File: config.mk
export PLATFORM = ihp-sg13g2
export DESIGN_NAME = ifetch_bridge_flat
export DESIGN_NICKNAME = d
export VERILOG_FILES = /design/src/rtl/ifetch_bridge_if.sv /design/src/rtl/ifetch_bridge.sv /design/src/flat_wrapper.sv
export SDC_FILE = /design/constraint.sdc
export NUM_CORES = 1
export LEC_CHECK = 0
export ABC_AREA = 1
export ABC_CLOCK_PERIOD_IN_PS = 900
export BUFFER_PORTS_ARGS = -buffer_cell sg13g2_buf_4
export CORE_MARGIN = 18
export CORE_UTILIZATION = 35
export DETAILED_ROUTE_END_ITERATION = 7
export GPL_TIMING_DRIVEN = 0
export PLACE_DENSITY = 0.72
export REMOVE_ABC_BUFFERS = 1
export SETUP_SLACK_MARGIN = 0.05
export SLEW_MARGIN = 20
export SYNTH_ARGS = -nofsm -noshare
export SYNTH_HDL_FRONTEND = slang
export SYNTH_SLANG_ARGS = --single-unit
File: constraint.sdc
create_clock -name sys_clk -period 0.9 [get_ports sys_clk]
set_input_delay 0.18 -clock sys_clk [delete_from_list [all_inputs] [get_ports sys_clk]]
set_output_delay 0.18 -clock sys_clk [all_outputs]
set_load 0.02 [all_outputs]
File: src/rtl/ifetch_bridge_if.sv
// ifetch_bridge_if: bundles the core-side fetch handshake and the memory
// read channels of the instruction fetch bridge.
//   slave  : bridge view (drives fetch_ready, inst_*, mem_ar*, mem_rready)
//   master : environment view (core plus memory)
interface ifetch_bridge_if #(
  parameter int DATA_LEN = 32
);
  // core side
  logic                fetch_req;
  logic [DATA_LEN-1:0] fetch_pc;
  logic                fetch_ready;
  logic                inst_valid;
  logic [DATA_LEN-1:0] inst_out;
  logic [DATA_LEN-1:0] inst_pc;
  logic                fetch_err;
  logic                inst_ack;
  logic                flush;
  // memory side
  logic                mem_arvalid;
  logic [DATA_LEN-1:0] mem_araddr;
  logic                mem_arready;
  logic                mem_rvalid;
  logic [DATA_LEN-1:0] mem_rdata;
  logic [1:0]          mem_rresp;
  logic                mem_rready;

  modport slave (
    input  fetch_req, fetch_pc, inst_ack, flush,
    input  mem_arready, mem_rvalid, mem_rdata, mem_rresp,
    output fetch_ready, inst_valid, inst_out, inst_pc, fetch_err,
    output mem_arvalid, mem_araddr, mem_rready
  );

  modport master (
    output fetch_req, fetch_pc, inst_ack, flush,
    output mem_arready, mem_rvalid, mem_rdata, mem_rresp,
    input  fetch_ready, inst_valid, inst_out, inst_pc, fetch_err,
    input  mem_arvalid, mem_araddr, mem_rready
  );
endinterface

File: src/rtl/ifetch_bridge.sv
// ifetch_bridge: single-outstanding instruction fetch bridge between a core
// fetch port and a memory read address/data channel pair.
// Optional feature: define IFETCH_ALIGN_CHECK_EN to reject fetch addresses
// with fetch_pc[1:0] != 0 locally (error returned, no memory access).
// Every bus-facing output is a flop, so no memory input reaches a core
// output combinationally.
module ifetch_bridge #(
  parameter int DATA_LEN = 32
) (
  input  logic          sys_clk,
  input  logic          sys_rst_n,
  ifetch_bridge_if.slave bus
);

  typedef enum logic [2:0] {
    IDLE    = 3'd0,
    ADDR    = 3'd1,
    WAIT    = 3'd2,
    HOLD    = 3'd3,
    DISCARD = 3'd4
  } state_t;

  state_t state;
  state_t state_nxt;
  logic   flush_pending;
  logic   misaligned;
  logic   accept;

`ifdef IFETCH_ALIGN_CHECK_EN
  assign misaligned = |bus.fetch_pc[1:0];
`else
  assign misaligned = 1'b0;
`endif

  // a request is taken only in IDLE and never alongside a flush
  assign accept = (state == IDLE) && bus.fetch_req && !bus.flush;

  // next-state selection; flush always wins over normal progress
  always_comb begin
    state_nxt = state;
    case (state)
      IDLE: begin
        if (accept) begin
          state_nxt = misaligned ? HOLD : ADDR;
        end
      end
      ADDR: begin
        // the address is never withdrawn; a flush only redirects the response
        if (bus.mem_arready) begin
          state_nxt = (bus.flush || flush_pending) ? DISCARD : WAIT;
        end
      end
      WAIT: begin
        if (bus.mem_rvalid) begin
          state_nxt = bus.flush ? IDLE : HOLD;
        end else if (bus.flush) begin
          state_nxt = DISCARD;
        end
      end
      DISCARD: begin
        if (bus.mem_rvalid) begin
          state_nxt = IDLE;
        end
      end
      HOLD: begin
        if (bus.flush || bus.inst_ack) begin
          state_nxt = IDLE;
        end
      end
      default: state_nxt = IDLE;
    endcase
  end

  // state, registered handshake flags and held fetch data
  always_ff @(posedge sys_clk or negedge sys_rst_n) begin
    if (!sys_rst_n) begin
      state           <= IDLE;
      flush_pending   <= 1'b0;
      bus.fetch_ready <= 1'b1;
      bus.inst_valid  <= 1'b0;
      bus.mem_arvalid <= 1'b0;
      bus.mem_rready  <= 1'b0;
      bus.fetch_err   <= 1'b0;
      bus.inst_out    <= '0;
      bus.inst_pc     <= '0;
      bus.mem_araddr  <= '0;
    end else begin
      state           <= state_nxt;
      bus.fetch_ready <= (state_nxt == IDLE);
      bus.inst_valid  <= (state_nxt == HOLD);
      bus.mem_arvalid <= (state_nxt == ADDR);
      bus.mem_rready  <= (state_nxt == WAIT) || (state_nxt == DISCARD);
      // remembers a flush seen while the address is still waiting for arready
      flush_pending   <= (state_nxt == ADDR) &&
                         (flush_pending || ((state == ADDR) && bus.flush));
      if (accept) begin
        if (misaligned) begin
          bus.inst_out  <= '0;
          bus.inst_pc   <= bus.fetch_pc;
          bus.fetch_err <= 1'b1;
        end else begin
          bus.mem_araddr <= bus.fetch_pc;
        end
      end
      if ((state == WAIT) && bus.mem_rvalid && !bus.flush) begin
        bus.inst_out  <= bus.mem_rdata;
        bus.inst_pc   <= bus.mem_araddr;
        bus.fetch_err <= |bus.mem_rresp;
      end
    end
  end

endmodule

File: src/flat_wrapper.sv
// flat-port wrapper written by rule: the top's interface ports become plain ports
module ifetch_bridge_flat 
#(
  parameter int DATA_LEN = 32
)
  (sys_clk, sys_rst_n, bus_fetch_req, bus_fetch_pc, bus_inst_ack, bus_flush, bus_mem_arready, bus_mem_rvalid, bus_mem_rdata, bus_mem_rresp, bus_fetch_ready, bus_inst_valid, bus_inst_out, bus_inst_pc, bus_fetch_err, bus_mem_arvalid, bus_mem_araddr, bus_mem_rready);
  ifetch_bridge_if #(.DATA_LEN(DATA_LEN)) bus_i ();
  input  logic sys_clk;
  input  logic sys_rst_n;
  input wire logic [$bits(bus_i.fetch_req)-1:0] bus_fetch_req;
  input wire logic [$bits(bus_i.fetch_pc)-1:0] bus_fetch_pc;
  input wire logic [$bits(bus_i.inst_ack)-1:0] bus_inst_ack;
  input wire logic [$bits(bus_i.flush)-1:0] bus_flush;
  input wire logic [$bits(bus_i.mem_arready)-1:0] bus_mem_arready;
  input wire logic [$bits(bus_i.mem_rvalid)-1:0] bus_mem_rvalid;
  input wire logic [$bits(bus_i.mem_rdata)-1:0] bus_mem_rdata;
  input wire logic [$bits(bus_i.mem_rresp)-1:0] bus_mem_rresp;
  output wire logic [$bits(bus_i.fetch_ready)-1:0] bus_fetch_ready;
  output wire logic [$bits(bus_i.inst_valid)-1:0] bus_inst_valid;
  output wire logic [$bits(bus_i.inst_out)-1:0] bus_inst_out;
  output wire logic [$bits(bus_i.inst_pc)-1:0] bus_inst_pc;
  output wire logic [$bits(bus_i.fetch_err)-1:0] bus_fetch_err;
  output wire logic [$bits(bus_i.mem_arvalid)-1:0] bus_mem_arvalid;
  output wire logic [$bits(bus_i.mem_araddr)-1:0] bus_mem_araddr;
  output wire logic [$bits(bus_i.mem_rready)-1:0] bus_mem_rready;
  assign bus_i.fetch_req = bus_fetch_req;
  assign bus_i.fetch_pc = bus_fetch_pc;
  assign bus_i.inst_ack = bus_inst_ack;
  assign bus_i.flush = bus_flush;
  assign bus_i.mem_arready = bus_mem_arready;
  assign bus_i.mem_rvalid = bus_mem_rvalid;
  assign bus_i.mem_rdata = bus_mem_rdata;
  assign bus_i.mem_rresp = bus_mem_rresp;
  assign bus_fetch_ready = bus_i.fetch_ready;
  assign bus_inst_valid = bus_i.inst_valid;
  assign bus_inst_out = bus_i.inst_out;
  assign bus_inst_pc = bus_i.inst_pc;
  assign bus_fetch_err = bus_i.fetch_err;
  assign bus_mem_arvalid = bus_i.mem_arvalid;
  assign bus_mem_araddr = bus_i.mem_araddr;
  assign bus_mem_rready = bus_i.mem_rready;
  ifetch_bridge #(.DATA_LEN(DATA_LEN)) u_core (.sys_clk(sys_clk), .sys_rst_n(sys_rst_n), .bus(bus_i));
endmodule
==> results.md <==
Pwr:
- Cell internal power was estimated by the tool at 0.01525 W.
- The switching fraction of total power is 0.2331.
- The completed layout was analyzed and its total power is 0.01988 W.
- Of the total power, combinational logic draws 0.300.
- The reported net switching power is approximately 0.0046 W.
- Of the total power, registers draw 0.498.
- Across the VDD grid, the largest voltage drop is 21.47 mV.
- In this run the power density over the cells is between 1500 and 2000 nW/µm².
- For this design the static power due to leakage is 700.8 nW.
- Of the total power, the clock network draws 0.202.

GRT:
- The overall fraction of global-route tracks in use is 0.06914.
- The first-pass GRT wire length is 25060 µm.
- Entering global routing, the biggest net connects 17 pins.
- The number of antenna violations at the first check in global routing is 0.
- The number of global-route vias before repair is roughly 3.1k.
- For this run the aggregate overflow at the end of global routing stands at 0.

Setup path:
- In this run the critical register-to-register path is launched from u_core.state[1]$_DFF_PN0_.
- The kind of cell with the highest combined delay along the critical path is buffers and inverters.
- The largest stage delay on the critical path is 0.20 ns.
- The critical path crosses 8 cells after its start point.
- The signal on the critical path passes through inv_2 -> nor2_2 -> nand3_1 -> buf_4 -> buf_8 -> buf_16 -> buf_16 -> mux2_1.
- STA classifies the critical path endpoint as a flip-flop.
- The worst register-to-register path has a depth of 8.
- Data on the critical path arrives at its endpoint at about 1.2 ns.
- In this run the critical register-to-register path is captured at u_core.bus.inst_out[7]$_DFFE_PN0P_.
- The master of the slowest instance on the critical path is dfrbpq_2.
- Data on the critical path is required at its endpoint by 1.07 ns.
- The flop-to-flop setup slack is -0.13 ns.
- The maximum fanout along the worst path is 8.
- The startpoint class of the critical path is a flip-flop.
- In this run the worst setup path terminates at u_core.bus.inst_out[7]$_DFFE_PN0P_.
- The most critical setup path has its startpoint at u_core.state[1]$_DFF_PN0_.
- The critical path class is flip-flop to flip-flop.
- By instance count, the cell type seen most on the critical path is buf_16.
- The total buffers and inverters traversed by the critical path is 5.

Placement:
- The cell area after placement is 9983 µm².
- Summed over all nets, the half-perimeter wirelength after detailed placement is 13140 µm.
- Counting tap cells, the placed design contains a total of 460 instances.
- The routability congestion estimate from global placement is 0.5727.
- Input and output buffers added on the ports amount to 173.

Synthesis:
- Ranked by total cell area, the synthesized netlist is headed by dfrbpq_1 69%, mux2_1 22%, buf_4 1.8%.
- After synthesis the netlist holds a flip-flop and latch count of around 110.
- The share of synthesized area in the top cell type comes to 0.6947.
- The cell area after synthesis is 7405 µm².
- The number of instances in the synthesized netlist is approximately 260.
- For this run, the number of Yosys warnings is 1.
- Summed over all instances, the cell type with the most area after synthesis is dfrbpq_1.
- The portion of the post-synthesis area used by sequential elements is 0.6947.
- A synthesized cell averages 28.05 µm².
- The count of cell types in the netlist is 16.

Floorplan:
- The die footprint is 32920 µm².
- The area of the core region is 20820 µm².
- The standard-cell row count is 38.
- The die is 181.5 µm tall.
- For this configuration, the core starts out at a cell density of 0.3556.
- From left edge to right edge, the die measures 181.5 µm.
- The number of top-level design ports is ~170.
- The count of inserted tapcells is 0.

Finish:
- In the final design database the tool counted a little under 600 nets.
- Once layout is complete, the cells apart from fillers number 511.
- Relative to the synthesized area, the layout overhead comes to 56.97%.
- The final instance area is 11620 µm².
- The total inserted antenna cells is 0.
- Measured on the finished design, the core utilization comes to 0.5582.
- The proportion of layout cells with a drive suffix above 1 is 0.4795.

Clocking:
- The CTS buffer count is 17.
- Clock tree synthesis found a total of 105 sinks.
- The H-tree was split into 4 levels.
- Hold repair after CTS inserted 0 buffers.
- The clock latency of the later-clocked register in the worst-skew pair is 0.29 ns.
- The clock passes through at most 2 buffers.
- The cell at the root of the clock tree is buf_8.
- TritonCTS built the clock tree.
- The clock slew at the register clock pins of the worst setup and hold paths is roughly 0.03 ns.

Route:
- The number of vias in the routed layout is roughly 2.8k.
- The post-route DRC violation count is 0.
- The first-iteration detailed-routing DRC count is 83.
- In this run the remaining antenna-violating nets after routing total 0.
- For this run, the detailed router's first-pass iteration total came to 4.
- The vias per cell is 5.474.
- After detailed routing, the average wire length per cell comes to around 33 µm.
- For this block, the routed nets add up to ~17000 µm of wire.

Status:
- The flow ran to the end, but the final reports show violations.
- The final reports fail on fanout limit, setup timing.

STA:
- The final period demand of the worst path is between 1 and 1.5 ns.
- The number of failing hold endpoints at the final stage came to 0.
- The actual transition at the worst max-transition pin is 0.2388 ns.
- For the final database, setup skew stands at 0.002241 ns.
- The max-slew headroom at the worst pin is 0.9048.
- Derived from the worst setup path, the maximum achievable clock frequency is approximately 970 MHz.
- The max-fanout violation count is 1.
- The sum of negative setup slack is -6.968 ns.
- The count of final max-slew check failures was 0.
- Setup violations remaining at the end of the flow were counted as 88.
- Setup repair after global routing could not meet its margin everywhere.
- Of the available clock period, the critical path in the final layout requires 1.149.
- The slack of the critical path is -0.1343 ns.

Hold path:
- The class of the worst hold path is input pin to flip-flop.

Run:
- Max-cap violations in this run came to 0.
==> kinds of logic after synthesis <==
| kind of cell | share of synthesized area |
|---|---|
| muxes | 0.2205 |
| DFF | 0.6947 |
| buffers and inverters | 0.03333 |
| and+or+nand+nor | 0.03921 |
| AOI/OAI and AO/OA | 0.01225 |
==> layout make-up <==
type,instances,area [µm²]
Clock inverter,7,38.10
Clock buffer,17,749.3
Timing Repair Buffer,235,3551
Fill cell,1037,9199
Sequential cell,105,5151
Inverter,11,61.69
Multi-Input combinational cell,136,2072
==> Yosys cell counts <==
cell        n
dfrbpq_1  105
mux2_1     90
nand2_1    13
inv_1      11
nor2_1     10
buf_4       9
a21oi_1     6
nand3_1     6
o21ai_1     4
buf_8       2
nor2b_1     2
nor3_1      2
buf_2       1
nand2b_1    1
nand3b_1    1
nor2_2      1
==> per-layer routing <==
layer | vias up | wire [µm] | share of wire | GRT usage
Metal5 | - | 0 | 0 | 0
Metal2 | 1287 | 9139 | 0.53 | 0.1655
Metal1 | 1498 | - | - | -
Metal3 | 12 | 7895 | 0.46 | 0.1165
Metal4 | 0 | 50 | 0.0029 | 0
==> timing repair <==
action	CTS	global route
setup endpoints to repair	118	113
setup buffers	20	13
pin swaps	5	7
gates resized for setup	83	17
gates cloned	0	0
==> cells in the final DEF (no fill, tap or decap) <==
cell        n
a21oi_1     4
a21oi_2     2
buf_1      26
buf_16     22
buf_2       7
buf_4     176
buf_8      21
dfrbpq_1  101
dfrbpq_2    4
inv_1      17
inv_2       1
mux2_1     90
nand2_1     9
nand2_2     4
nand2b_1    1
nand3_1     6
nand3b_1    1
nor2_1      5
nor2_2      6
nor2b_1     2
nor3_2      2
o21ai_1     4
==> flip-flops by register name, summed over array words and instances, names as in the netlist <==
register,count
u_core.flush_pending,1
u_core.bus.mem_araddr,32
u_core.bus.inst_pc,32
u_core.bus.mem_arvalid,1
u_core.bus.inst_valid,1
u_core.state,3
u_core.bus.inst_out,32
u_core.bus.fetch_err,1
u_core.bus.fetch_ready,1
u_core.bus.mem_rready,1
==> power by group through the flow <==
stage | registers (W) | clock network, W | logic, W
floorplan | 0.0108 | 0 | 0.00149
global placement | 0.00988 | 0 | 0.00554
detailed placement | 0.00995 | 0 | 0.00542
CTS | 0.00991 | 0.00410 | 0.00588
global route | 0.0101 | 0.00426 | 0.00632
finish | 0.00990 | 0.00402 | 0.00596
==> tightest hold or removal path, stage by stage <==
cell and delay [ns]:
buf_4 0.06, nor2_2 0.05, a21oi_1 0.03
==> metrics by stage <==
step / setup WS, ns / hold WS [ns]
2_1_floorplan: -2.031 / 0.2613
3_3_place_gp: -3.257 / 0.2726
3_5_place_dp: -0.6935 / 0.2797
4_1_cts: -0.1024 / 0.04485
5_1_grt: -0.1884 / 0.04127
6_report: -0.1343 / 0.06056
==> worst min path at each step <==
stage	from	cells after the start	slack, ns	to
final	bus_fetch_pc[0]	3	0.06	u_core.bus.mem_araddr[0]$_DFFE_PN0P_
after global routing	bus_fetch_pc[31]	3	0.04	u_core.bus.mem_araddr[31]$_DFFE_PN0P_
after CTS	bus_fetch_pc[31]	3	0.04	u_core.bus.mem_araddr[31]$_DFFE_PN0P_
after detailed placement	u_core.flush_pending$_DFF_PN0_	2	0.28	u_core.flush_pending$_DFF_PN0_
after global placement	u_core.flush_pending$_DFF_PN0_	2	0.27	u_core.flush_pending$_DFF_PN0_
after floorplan	u_core.flush_pending$_DFF_PN0_	2	0.26	u_core.flush_pending$_DFF_PN0_
No activity file was read; power rests on OpenSTA's default activity.
